<file path="config.mk">
export PLATFORM = ihp-sg13g2
export DESIGN_NAME = hack_cpu
export DESIGN_NICKNAME = d
export VERILOG_FILES = /design/src/rtl/hack_cpu_pkg.sv /design/src/rtl/hack_alu.sv /design/src/rtl/hack_jump_unit.sv /design/src/rtl/hack_cpu.sv
export SDC_FILE = /design/constraint.sdc
export NUM_CORES = 1
export LEC_CHECK = 0
export ABC_AREA = 1
export BUFFER_PORTS_ARGS = -buffer_cell sg13g2_buf_1
export CORE_MARGIN = 35
export CORE_UTILIZATION = 58
export DETAILED_ROUTE_END_ITERATION = 10
export PLACE_DENSITY = 0.87
export SLEW_MARGIN = 20
export SYNTH_ARGS = -nofsm -noshare
export SYNTH_HDL_FRONTEND = slang
export SYNTH_HIERARCHICAL = 1
export SYNTH_SLANG_ARGS = --single-unit
</file>
<file path="constraint.sdc">
create_clock -name clk -period 3.5 [get_ports clk]
set_clock_uncertainty 0.1 [all_clocks]
set_input_delay 0.525 -clock clk [delete_from_list [all_inputs] [get_ports clk]]
set_output_delay 0.525 -clock clk [all_outputs]
set_load 0.01 [all_outputs]
</file>
<file path="src/rtl/hack_cpu_pkg.sv">
// ============================================================================
// hack_cpu_pkg : shared instruction-field positions, types and decode helper
// Rev 1.0
// ============================================================================
`default_nettype none

package hack_cpu_pkg;

    localparam int A_BIT   = 15;
    localparam int A_SEL   = 12;
    localparam int COMP_HI = 11;
    localparam int COMP_LO = 6;
    localparam int DEST_A  = 5;
    localparam int DEST_D  = 4;
    localparam int DEST_M  = 3;
    localparam int J_LT    = 2;
    localparam int J_EQ    = 1;
    localparam int J_GT    = 0;

    localparam logic [14:0] DEFAULT_RESET_PC = 15'h0000;

    typedef enum logic {
        INSTR_A = 1'b0,
        INSTR_C = 1'b1
    } instr_kind_e;

    typedef struct packed {
        logic       a_sel;
        logic [5:0] comp;
        logic       dest_a;
        logic       dest_d;
        logic       dest_m;
        logic [2:0] jump;
    } c_fields_t;

    function automatic c_fields_t decode_c(input logic [15:0] instr);
        c_fields_t f;
        f.a_sel  = instr[A_SEL];
        f.comp   = instr[COMP_HI:COMP_LO];
        f.dest_a = instr[DEST_A];
        f.dest_d = instr[DEST_D];
        f.dest_m = instr[DEST_M];
        f.jump   = {instr[J_LT], instr[J_EQ], instr[J_GT]};
        return f;
    endfunction

endpackage

`default_nettype wire

</file>
<file path="src/rtl/hack_alu.sv">
// ============================================================================
// hack_alu : 16-bit Hack ALU (zx/nx/zy/ny/f/no), purely combinational
// Rev 1.0
// ============================================================================
`default_nettype none

module hack_alu (
    input  logic [15:0] x_i,
    input  logic [15:0] y_i,
    input  logic        zx_i,
    input  logic        nx_i,
    input  logic        zy_i,
    input  logic        ny_i,
    input  logic        f_i,
    input  logic        no_i,
    output logic [15:0] out_o
);

    logic [15:0] w_x_z;
    logic [15:0] w_x_n;
    logic [15:0] w_y_z;
    logic [15:0] w_y_n;
    logic [15:0] w_f;

    always_comb begin
        w_x_z = zx_i ? 16'h0000 : x_i;
        w_x_n = nx_i ? ~w_x_z : w_x_z;
        w_y_z = zy_i ? 16'h0000 : y_i;
        w_y_n = ny_i ? ~w_y_z : w_y_z;
        w_f   = f_i ? (w_x_n + w_y_n) : (w_x_n & w_y_n);
        out_o = no_i ? ~w_f : w_f;
    end

endmodule

`default_nettype wire

</file>
<file path="src/rtl/hack_jump_unit.sv">
// ============================================================================
// hack_jump_unit : derives zr/ng flags from the ALU result and the jump decision
// Rev 1.0
// ============================================================================
`default_nettype none

module hack_jump_unit (
    input  logic [15:0] alu_out_i,
    input  logic [2:0]  j_i,
    output logic        zr_o,
    output logic        ng_o,
    output logic        take_o
);

    logic w_pos;

    always_comb begin
        zr_o   = (alu_out_i == 16'h0000);
        ng_o   = alu_out_i[15];
        w_pos  = !zr_o && !ng_o;
        // j_i is {jlt, jeq, jgt}
        take_o = (j_i[2] & ng_o) | (j_i[1] & zr_o) | (j_i[0] & w_pos);
    end

endmodule

`default_nettype wire

</file>
<file path="src/rtl/hack_cpu.sv">
// ============================================================================
// hack_cpu : single-cycle Hack CPU (A/D/PC registers, decode, ALU, jump)
// Rev 1.0
// ============================================================================
`default_nettype none

module hack_cpu
    import hack_cpu_pkg::*;
#(
    parameter int                WIDTH    = 16,
    parameter int                ADDR_W   = 15,
    parameter logic [ADDR_W-1:0] RESET_PC = DEFAULT_RESET_PC
) (
    input  logic              clk,
    input  logic              rst_n,
    input  logic              en,
    input  logic [WIDTH-1:0]  instruction,
    input  logic [WIDTH-1:0]  inM,
    output logic [WIDTH-1:0]  outM,
    output logic              writeM,
    output logic [ADDR_W-1:0] addressM,
    output logic [ADDR_W-1:0] pc
);

    logic [WIDTH-1:0]  a_q, a_d;
    logic [WIDTH-1:0]  d_q, d_d;
    logic [ADDR_W-1:0] pc_q, pc_d;

    instr_kind_e      w_kind;
    c_fields_t        w_cf;
    logic             w_is_c;
    logic [WIDTH-1:0] w_y;
    logic [WIDTH-1:0] w_alu_out;
    logic             w_zr;
    logic             w_ng;
    logic             w_take;
    logic             w_jump;
    logic             w_unused;

    assign w_kind = instr_kind_e'(instruction[A_BIT]);
    assign w_cf   = decode_c(instruction);
    assign w_is_c = (w_kind == INSTR_C);
    assign w_y    = w_cf.a_sel ? inM : a_q;

    hack_alu u_alu (
        .x_i   (d_q),
        .y_i   (w_y),
        .zx_i  (w_cf.comp[5]),
        .nx_i  (w_cf.comp[4]),
        .zy_i  (w_cf.comp[3]),
        .ny_i  (w_cf.comp[2]),
        .f_i   (w_cf.comp[1]),
        .no_i  (w_cf.comp[0]),
        .out_o (w_alu_out)
    );

    hack_jump_unit u_jump (
        .alu_out_i (w_alu_out),
        .j_i       (w_cf.jump),
        .zr_o      (w_zr),
        .ng_o      (w_ng),
        .take_o    (w_take)
    );

    assign w_jump   = w_is_c & en & w_take;
    // Flags are only consumed through the jump decision; bits 14:13 are don't-care.
    assign w_unused = ^{w_zr, w_ng, instruction[14:13]};

    always_comb begin
        a_d  = a_q;
        d_d  = d_q;
        pc_d = pc_q;
        if (en) begin
            if (!w_is_c) begin
                a_d = instruction;
            end else if (w_cf.dest_a) begin
                a_d = w_alu_out;
            end
            if (w_is_c && w_cf.dest_d) begin
                d_d = w_alu_out;
            end
            // Jump target is the A value from before this edge, even if dA is set.
            pc_d = w_jump ? a_q[ADDR_W-1:0] : pc_q + ADDR_W'(1);
        end
    end

    always_ff @(posedge clk) begin
        if (!rst_n) begin
            a_q  <= '0;
            d_q  <= '0;
            pc_q <= RESET_PC;
        end else begin
            a_q  <= a_d;
            d_q  <= d_d;
            pc_q <= pc_d;
        end
    end

    assign outM     = w_alu_out;
    assign writeM   = rst_n & en & w_is_c & w_cf.dest_m;
    assign addressM = a_q[ADDR_W-1:0];
    assign pc       = pc_q;

endmodule

`default_nettype wire

</file>
==> results.yml, run 1 <==
floorplan:
  initial_core_util_pct: 60.0
  num_rows: 29
  core-area_mm2: 0.0124
  die_h_um: 183
  io_pins: 82
  taps: 0
  die_w_um: 183
  dieArea_mm2: 0.0335
clock_tree:
  clk_pin_slew_ps: 40
  cts_root_buffer: "buf_4"
  numCtsBuffers: 9
  clk_path_buf_depth: 2
  clock-sinks: 47
  clk_latency_ps: 240
  htreeDepth: 3
  holdBufCountCts: 0
  cts_tree: "built"
detailed_routing:
  drc: 0
  drtAntennaViolNets: 0
  avgRoutedWirePerCell_um: 24.1
  avgViaCountPerCell: 5.85
  dr_total_vias: 4410
  drt_iter0_drc: 245
  first_pass_iters: 4
  routed_wl_um: 18100
flow_run:
  max_cap_violations: 0
sta:
  max_freq_mhz: 303
  whs_ps: 229
  drv_fanout: 0
  drv_slew: 0
  fin_crit_sh_pct: 94.2
  hold_violations: 0
  period_minus_slack_ps: 3300
  setup_viol: 0
  worst_pin_slew_ps: 322
  relSlewSlack_pct: 87.2
  setup-tns-final_ps: 0
  layout_setup_ws_ps: 202
pwr:
  power_mw: 1.46
  p_leak_nw: 275
  power.density_mw_per_mm2: 171
  ir_worst_vdd_mv: 4.98
worst_setup_path:
  critical_path.top_delay_family: "simple AND/OR/NAND/NOR gates"
  cp.arrival_ps: 2670
  startpoint_type: "primary input"
  path_buf_inv: 5
  path_class: "in -> out"
  required_ps: 2870
  crit_path_end_kind: "primary output"
  critPathSlowestCell: "xnor2_1"
  crit_fanout: 8
  slowest_delay_ps: 170
layout:
  final_common_cell: "buf_1"
  utilization_pct: 68.7
  area_growth_pct: 14.5
  final_cell_mix: "buf_1 (135), nand2_1 (124), o21ai_1 (77)"
  fin_cells: 754
  drive_gt1_share_pct: 8.36
  fin_nets: 790
  fin_area_mm2: 0.00849
  diodes: 0
global_route:
  gr-total-overflow: 0
  grt_max_degree: 9
  antenna_found_initial: 0
  grt_pass1_wl_um: 27400
  grt_pass1_vias: 4149
  track_usage_pct: 7.06
synthesis:
  postSynthCellCount: 601
  syn_area_mm2: 0.00741
  ys_warn_count: 5
  syn_avg_cell_area_um2: 12.3
place:
  post-place-cells: 738
  place.gp.congestion: 0.561
  place_area_mm2: 0.00826
  port_buffers: 81
  pre_cts_slack_ps: -110
  dp_hpwl_um: 15300
worst_hold_path:
  hp-class: "reg -> reg"
status:
  status: "finished clean"
worst reg2reg max path, delay by kind of cell (launching register included):
kind / cells / stage delay [ps]
and+or+nand+nor: 22 / 1710
AOI/OAI and AO/OA: 7 / 620
buffers and inverters: 3 / 240
DFF: 1 / 210
xor gates and xnor gates: 1 / 160
report_power, final:
part	switching (mW)	internal [mW]
Clock	0.124	0.0956
Sequential	0.0164	0.770
Combinational	0.287	0.161
Total	0.428	1.03
final cells by class:
class                      count  area [um2]
multi-input combinational    440        4230
fill                         670        3870
sequential                    47        2300
timing repair buffer         143        1080
inverter                      67         397
tie                           47         341
clock buffer                   9         131
clock inverter                 1        5.44
layer usage:
metal	vias to the layer above	global-route usage [%]	wire length, um
Metal5	-	0	0
Metal2	1961	17.6	8890
Metal3	239	11.0	7860
Metal1	2210	-	-
Metal4	0	0.285	1380
repair_timing:
item / 4_1_cts / 5_1_grt
resized for setup: 0 / 13
setup endpoints to repair: 0 / 16
setup buffers: 0 / 6
registers in the layout, indices dropped and copies added (netlist names):
signal,count
a_q,16
pc,15
d_q,16
worst paths after layout:
| path | from | to | slack [ps] | cells past startpoint |
|---|---|---|---|---|
| setup / recovery | instruction[12] | outM[12] | 200 | 26 |
| hold / removal | a_q[2]$_SDFFE_PN0P_ | pc[2]$_SDFFE_PN0P_ | 230 | 2 |
| setup reg to reg | a_q[1]$_SDFFE_PN0P_ | pc[11]$_SDFFE_PN0P_ | 340 | 33 |
| hold reg to reg | a_q[2]$_SDFFE_PN0P_ | pc[2]$_SDFFE_PN0P_ | 230 | 2 |
Note: power is estimated with default switching activity, not from simulation.
==> run 2: changes to the inputs <==
--- a/config.mk
+++ b/config.mk
@@ -14,5 +14,4 @@
 export SLEW_MARGIN = 20
 export SYNTH_ARGS = -nofsm -noshare
 export SYNTH_HDL_FRONTEND = slang
-export SYNTH_HIERARCHICAL = 1
 export SYNTH_SLANG_ARGS = --single-unit
==> run 2 against run 1 <==
Compared with the run above:
- utilization down 0.82 points
- clock-buffer cell count unchanged
- critical endpoint is now outM[15]
- flip-flop and latch count unchanged
- synthesized cell count up 5.5%
- global-route usage down 0.22 points
- largest cell class unchanged
- synthesized area up 2.3%
- worst hold slack worse by 7.6 ps
- final cell count up 1.7%
- via count down 2.0%
- largest power group unchanged
- critical path type unchanged
==> results.yml, run 2 <==
pwr:
  power.density_mw_per_mm2: 168
  p_leak_nw: 284
  ir_worst_vdd_mv: 3.29
  power_mw: 1.43
global_route:
  grt_max_degree: 9
  track_usage_pct: 6.84
  grt_pass1_vias: 4137
  gr-total-overflow: 0
  grt_pass1_wl_um: 26900
  antenna_found_initial: 0
synthesis:
  synth_top_cell_area_share_pct: 30.4
  yosys-top-cells-count: "nand2_1 (129), a21oi_1 (72), inv_1 (71)"
  postSynthCellCount: 634
  ys_types: 29
  synth_ff_type: "dfrbpq_1"
  synth.most_common_cell: "nand2_1"
  yosys.area.top_type: "dfrbpq_1"
  ys_warn_count: 1
  synth_seq_area_share_pct: 30.4
  netlist_top_cells_area: "dfrbpq_1 (30%), nand2_1 (12%), xnor2_1 (11%)"
  syn_area_mm2: 0.00758
  syn_avg_cell_area_um2: 12.0
  synth_seq_cells: 47
sta:
  whs_ps: 222
  hold_violations: 0
  max_freq_mhz: 306
  fin_crit_sh_pct: 93.3
  period_minus_slack_ps: 3270
  drv_fanout: 0
  relSlewSlack_pct: 86.0
  drv_slew: 0
  setup_viol: 0
  worst_pin_slew_ps: 352
detailed_routing:
  first_pass_iters: 4
  drtAntennaViolNets: 0
  dr_total_vias: 4324
  routed_wl_um: 17200
  drt_iter0_drc: 272
  avgRoutedWirePerCell_um: 22.4
  avgViaCountPerCell: 5.64
  drc: 0
worst_setup_path:
  critPathSlowestCell: "xor2_1"
  r2r_end: "pc[9]$_SDFFE_PN0P_"
  r2r_start: "a_q[2]$_SDFFE_PN0P_"
  cpMostUsedCell: "nand2_2"
  path_class: "in -> out"
  slowest_delay_ps: 200
  crit_path_end_kind: "primary output"
  required_ps: 2870
  ff2ff_path_depth: 29
  critical_path.top_delay_family: "simple AND/OR/NAND/NOR gates"
  startpoint_type: "primary input"
  cp.arrival_ps: 2640
  r2r_slack_ps: 590
  crit_fanout: 7
  path_buf_inv: 3
layout:
  final_cell_mix: "buf_1 (131), nand2_1 (128), inv_1 (72), a21oi_1 (72), xnor2_1 (60)"
  fin_nets: 803
  fin_area_mm2: 0.00850
  multi_input_area_mm2: 0.00434
  drive_gt1_share_pct: 5.48
  regArea_mm2: 0.00230
  num-fill-cells: 675
  diodes: 0
  final_common_cell: "buf_1"
  area_growth_pct: 12.1
place:
  dp_hpwl_um: 14900
  port_buffers: 81
  place_area_mm2: 0.00833
  place.gp.congestion: 0.515
clock_tree:
  clk_path_buf_depth: 2
  clk_latency_ps: 230
  htreeDepth: 3
  clock-sinks: 47
  clk_pin_slew_ps: 40
  cts_tree: "built"
  cts_root_buffer: "buf_4"
  numCtsBuffers: 9
floorplan:
  die_h_um: 184
  dieArea_mm2: 0.0340
  core-area_mm2: 0.0125
  die_w_um: 184
  io_pins: 82
  taps: 0
  num_rows: 29
  initial_core_util_pct: 60.5
worst_hold_path:
  hold_end: "a_q[13]$_SDFFE_PN0P_"
  hp-class: "reg -> reg"
  min_path_cells: 2
  hold_path_startpoint: "a_q[13]$_SDFFE_PN0P_"
status:
  status: "finished clean"
flow_run:
  max_cap_violations: 0
==> run 2: worst min-delay path, stage by stage, from the launching register on <==
cell      delay (ps)
dfrbpq_1         190
nand2_1           40
a21oi_1           50
==> run 2: metal layers <==
metal	up-vias	global-route usage [%]	routed length, um
Metal1	2257	-	-
Metal4	2	0.233	1240
Metal5	-	0	5
Metal3	176	9.70	6790
Metal2	1889	18.4	9130
==> run 2: kinds of logic (layout without fill, tap and decap cells) <==
family / after synthesis / after routing / synth area share, %
AOI/OAI and AO/OA: 131 / 131 / 16.1
xor gates and xnor gates: 70 / 70 / 13.4
buffers and inverters: 130 / 217 / 12.4
DFF: 47 / 47 / 30.4
other: 1 / 47 / 0.0957
and+or+nand+nor: 255 / 255 / 27.7
==> run 2: through the flow <==
| stage | setup TNS (ps) | worst slack, ps | utilization, % | std cells |
|---|---|---|---|---|
| 5_1_grt | -6.44 | -6.44 | 67.8 | 767 |
| 3_3_place_gp | 0 | 272 | 66.5 | 754 |
| 2_1_floorplan | 0 | 637 | - | 680 |
| 4_1_cts | 0 | 241 | 67.6 | 764 |
| 3_5_place_dp | 0 | 141 | 66.5 | 754 |
| 6_report | 0 | 235 | 67.8 | 767 |
==> run 2: worst max path at each step <==
stage | from | to | slack (ps) | cells after the start
final | instruction[12] | outM[15] | 230 | 25
after global routing | instruction[12] | outM[15] | -6 | 25
after CTS | instruction[12] | outM[15] | 240 | 22
after detailed placement | instruction[12] | pc[9]$_SDFFE_PN0P_ | 140 | 30
after global placement | instruction[12] | pc[14]$_SDFFE_PN0P_ | 270 | 30
after floorplan | instruction[8] | pc[0]$_SDFFE_PN0P_ | 640 | 26
==> run 2: cell type report <==
class / count / area share (%)
multi-input cells: 456 / 51.1
flip-flops and latches: 47 / 27.1
repair buffers: 132 / 11.3
inverters: 75 / 4.93
tie cells: 47 / 4.01
clock buffers: 9 / 1.54
clock inverters: 1 / 0.0641
==> run 2: what timing repair did <==
| action | in CTS | in global routing |
|---|---|---|
| resized for setup | 0 | 2 |
| setup buffers | 0 | 3 |
| endpoints found under the hold margin | 0 | 0 |
| hold buffers | 0 | 0 |
| setup endpoints to repair | 0 | 2 |
==> run 2: report_power, final <==
part | internal [mW] | switching, mW
sequential | 0.769 | 0.0163
combinational | 0.151 | 0.279
clock | 0.0956 | 0.120
total | 1.02 | 0.415
==> run 3: changes to the inputs <==
--- a/config.mk
+++ b/config.mk
@@ -6,11 +6,12 @@
 export NUM_CORES = 1
 export LEC_CHECK = 0
 export ABC_AREA = 1
-export BUFFER_PORTS_ARGS = -buffer_cell sg13g2_buf_1
+export CAP_MARGIN = 20
 export CORE_MARGIN = 35
-export CORE_UTILIZATION = 58
+export CORE_UTILIZATION = 60
 export DETAILED_ROUTE_END_ITERATION = 10
-export PLACE_DENSITY = 0.87
+export DONT_BUFFER_PORTS = 1
+export PLACE_DENSITY = 0.82
 export SLEW_MARGIN = 20
 export SYNTH_ARGS = -nofsm -noshare
 export SYNTH_HDL_FRONTEND = slang
==> run 3 against run 2 <==
Compared with the run above:
- sequential power rose by 1%
- final cell count fell by 13%
- clock-buffer cell count is the same
- global-route usage shrank 0.13 points
- highest routed layer is now Metal4
==> results.yml, run 3 (synthesized netlist as in run 2, its figures left out) <==
sta:
  max_freq_mhz: 322
  relSlewSlack_pct: 88.7
  hold_violations: 0
  drv_slew: 0
  layout_setup_ws_ps: 391
  fin_crit_sh_pct: 88.8
  worst_pin_slew_ps: 284
  setup-tns-final_ps: 0
  rsz0062_at_grt: "no"
  setup_viol: 0
  period_minus_slack_ps: 3110
  drv_fanout: 0
layout:
  final_cell_mix: "nand2_1 (129), inv_1 (72), a21oi_1 (72)"
  num-fill-cells: 682
  regArea_mm2: 0.00230
  diodes: 0
  fin_nets: 706
  final_common_cell: "nand2_1"
  multi_input_area_mm2: 0.00433
  drive_gt1_share_pct: 6.12
  area_growth_pct: 2.75
  fin_cells: 670
floorplan:
  initial_core_util_pct: 63.8
  num_rows: 28
  io_pins: 82
  die_w_um: 182
  taps: 0
  die_h_um: 182
  core-area_mm2: 0.0119
  dieArea_mm2: 0.0333
worst_setup_path:
  critPathSlowestCell: "nand3_1"
  startpoint_type: "primary input"
  path_class: "in -> out"
  r2r_slack_ps: 500
  required_ps: 2870
  r2r_start: "a_q[2]$_SDFFE_PN0P_"
  slowest_delay_ps: 210
  ff2ff_path_depth: 28
  crit_path_end_kind: "primary output"
  crit_chain: "inv_4, nand2_1, xnor2_1, nand3_1, o21ai_1, nand2_2, nand2_2, nand2_2, nand2_2, nand2_2, nand3_1, nand3_1, nand2_1, nand2_2, nand3_1, nand3_1, nand3_1, nand2_1, nand3b_1, xor2_1, buf_1"
  cp.arrival_ps: 2480
  crit_fanout: 7
  r2r_end: "pc[7]$_SDFFE_PN0P_"
global_route:
  grt_pass1_vias: 3828
  grt_max_degree: 22
  track_usage_pct: 6.71
  antenna_found_initial: 0
  gr-total-overflow: 0
  grt_pass1_wl_um: 25600
clock_tree:
  cts_resized: 0
  clk_pin_slew_ps: 50
  htreeDepth: 3
  clk_latency_ps: 240
  numCtsBuffers: 9
  cts_tree: "built"
  holdBufCountCts: 0
  clk_path_buf_depth: 2
  cts_root_buffer: "buf_4"
  clock-sinks: 47
  cts_setup_buffers: 0
place:
  post-place-cells: 660
  port_buffers: 0
  dp_hpwl_um: 14100
  pre_cts_slack_ps: 225
  place.gp.congestion: 0.497
detailed_routing:
  dr_total_vias: 4033
  first_pass_iters: 4
  routed_wl_um: 16700
  avgViaCountPerCell: 6.02
  drc: 0
  avgRoutedWirePerCell_um: 24.9
  drt_iter0_drc: 326
  drtAntennaViolNets: 0
pwr:
  internal-power_mw: 0.987
  seqPwrFrac_pct: 57.7
  p_leak_nw: 275
  power.density_mw_per_mm2: 177
  ir_worst_vdd_mv: 3.17
  p_comb_share_pct: 26.0
  power_mw: 1.38
  clock_power_share_pct: 16.3
  power.share.switching_pct: 28.5
  switchingPower_mw: 0.393
worst_hold_path:
  hold_end: "a_q[15]$_SDFFE_PN0P_"
  hold_path_startpoint: "a_q[15]$_SDFFE_PN0P_"
  min_path_cells: 2
  hp-class: "reg -> reg"
status:
  status: "finished clean"
flow_run:
  max_cap_violations: 0
==> run 3: power groups by stage <==
stage          Combinational [mW]  Sequential [mW]  Clock, mW
5_1_grt                     0.403            0.800      0.252
2_1_floorplan               0.303            0.793          0
4_1_cts                     0.358            0.798      0.234
6_report                    0.359            0.796      0.225
3_5_place_dp                0.356            0.809          0
3_3_place_gp                0.346            0.808          0
==> run 3: critical path, delay by kind of cell <==
family	cells	cell delay (ps)
xor+xnor	2	330
simple gates	16	1230
compound gates	1	180
buf+inv	2	200
==> run 3: metal layers <==
| metal | track usage [%] | vias up | wire (um) |
|---|---|---|---|
| Metal1 | - | 2065 | - |
| Metal3 | 9.59 | 151 | 6690 |
| Metal5 | 0 | - | 0 |
| Metal2 | 17.9 | 1817 | 9020 |
| Metal4 | 0.195 | 0 | 1000 |
==> run 3: metrics by stage <==
step / hold WS, ps / utilization (%) / area [um2]
after floorplan: 185 / - / 7910
after global placement: 206 / 64.4 / 7650
after detailed placement: 216 / 64.4 / 7650
after CTS: 232 / 65.5 / 7790
after global routing: 247 / 65.5 / 7790
final: 231 / 65.5 / 7790
==> run 3: cell type report <==
| cell class | count | share of cell area (%) |
|---|---|---|
| Clock inverter | 1 | 0.0699 |
| Tie cell | 47 | 4.38 |
| Inverter | 75 | 5.38 |
| Sequential cell | 47 | 29.6 |
| Clock buffer | 9 | 1.68 |
| Multi-Input combinational cell | 456 | 55.6 |
| Timing Repair Buffer | 35 | 3.28 |
==> run 3: worst max path at each step <==
stage / startpoint / to / slack (ps) / cells past startpoint
floorplan: instruction[8] / pc[0]$_SDFFE_PN0P_ / 640 / 26
global placement: instruction[11] / pc[14]$_SDFFE_PN0P_ / 340 / 29
detailed placement: instruction[11] / pc[7]$_SDFFE_PN0P_ / 230 / 29
CTS: instruction[11] / outM[15] / 430 / 22
global route: instruction[11] / pc[7]$_SDFFE_PN0P_ / 140 / 31
finish: instruction[11] / outM[15] / 390 / 21
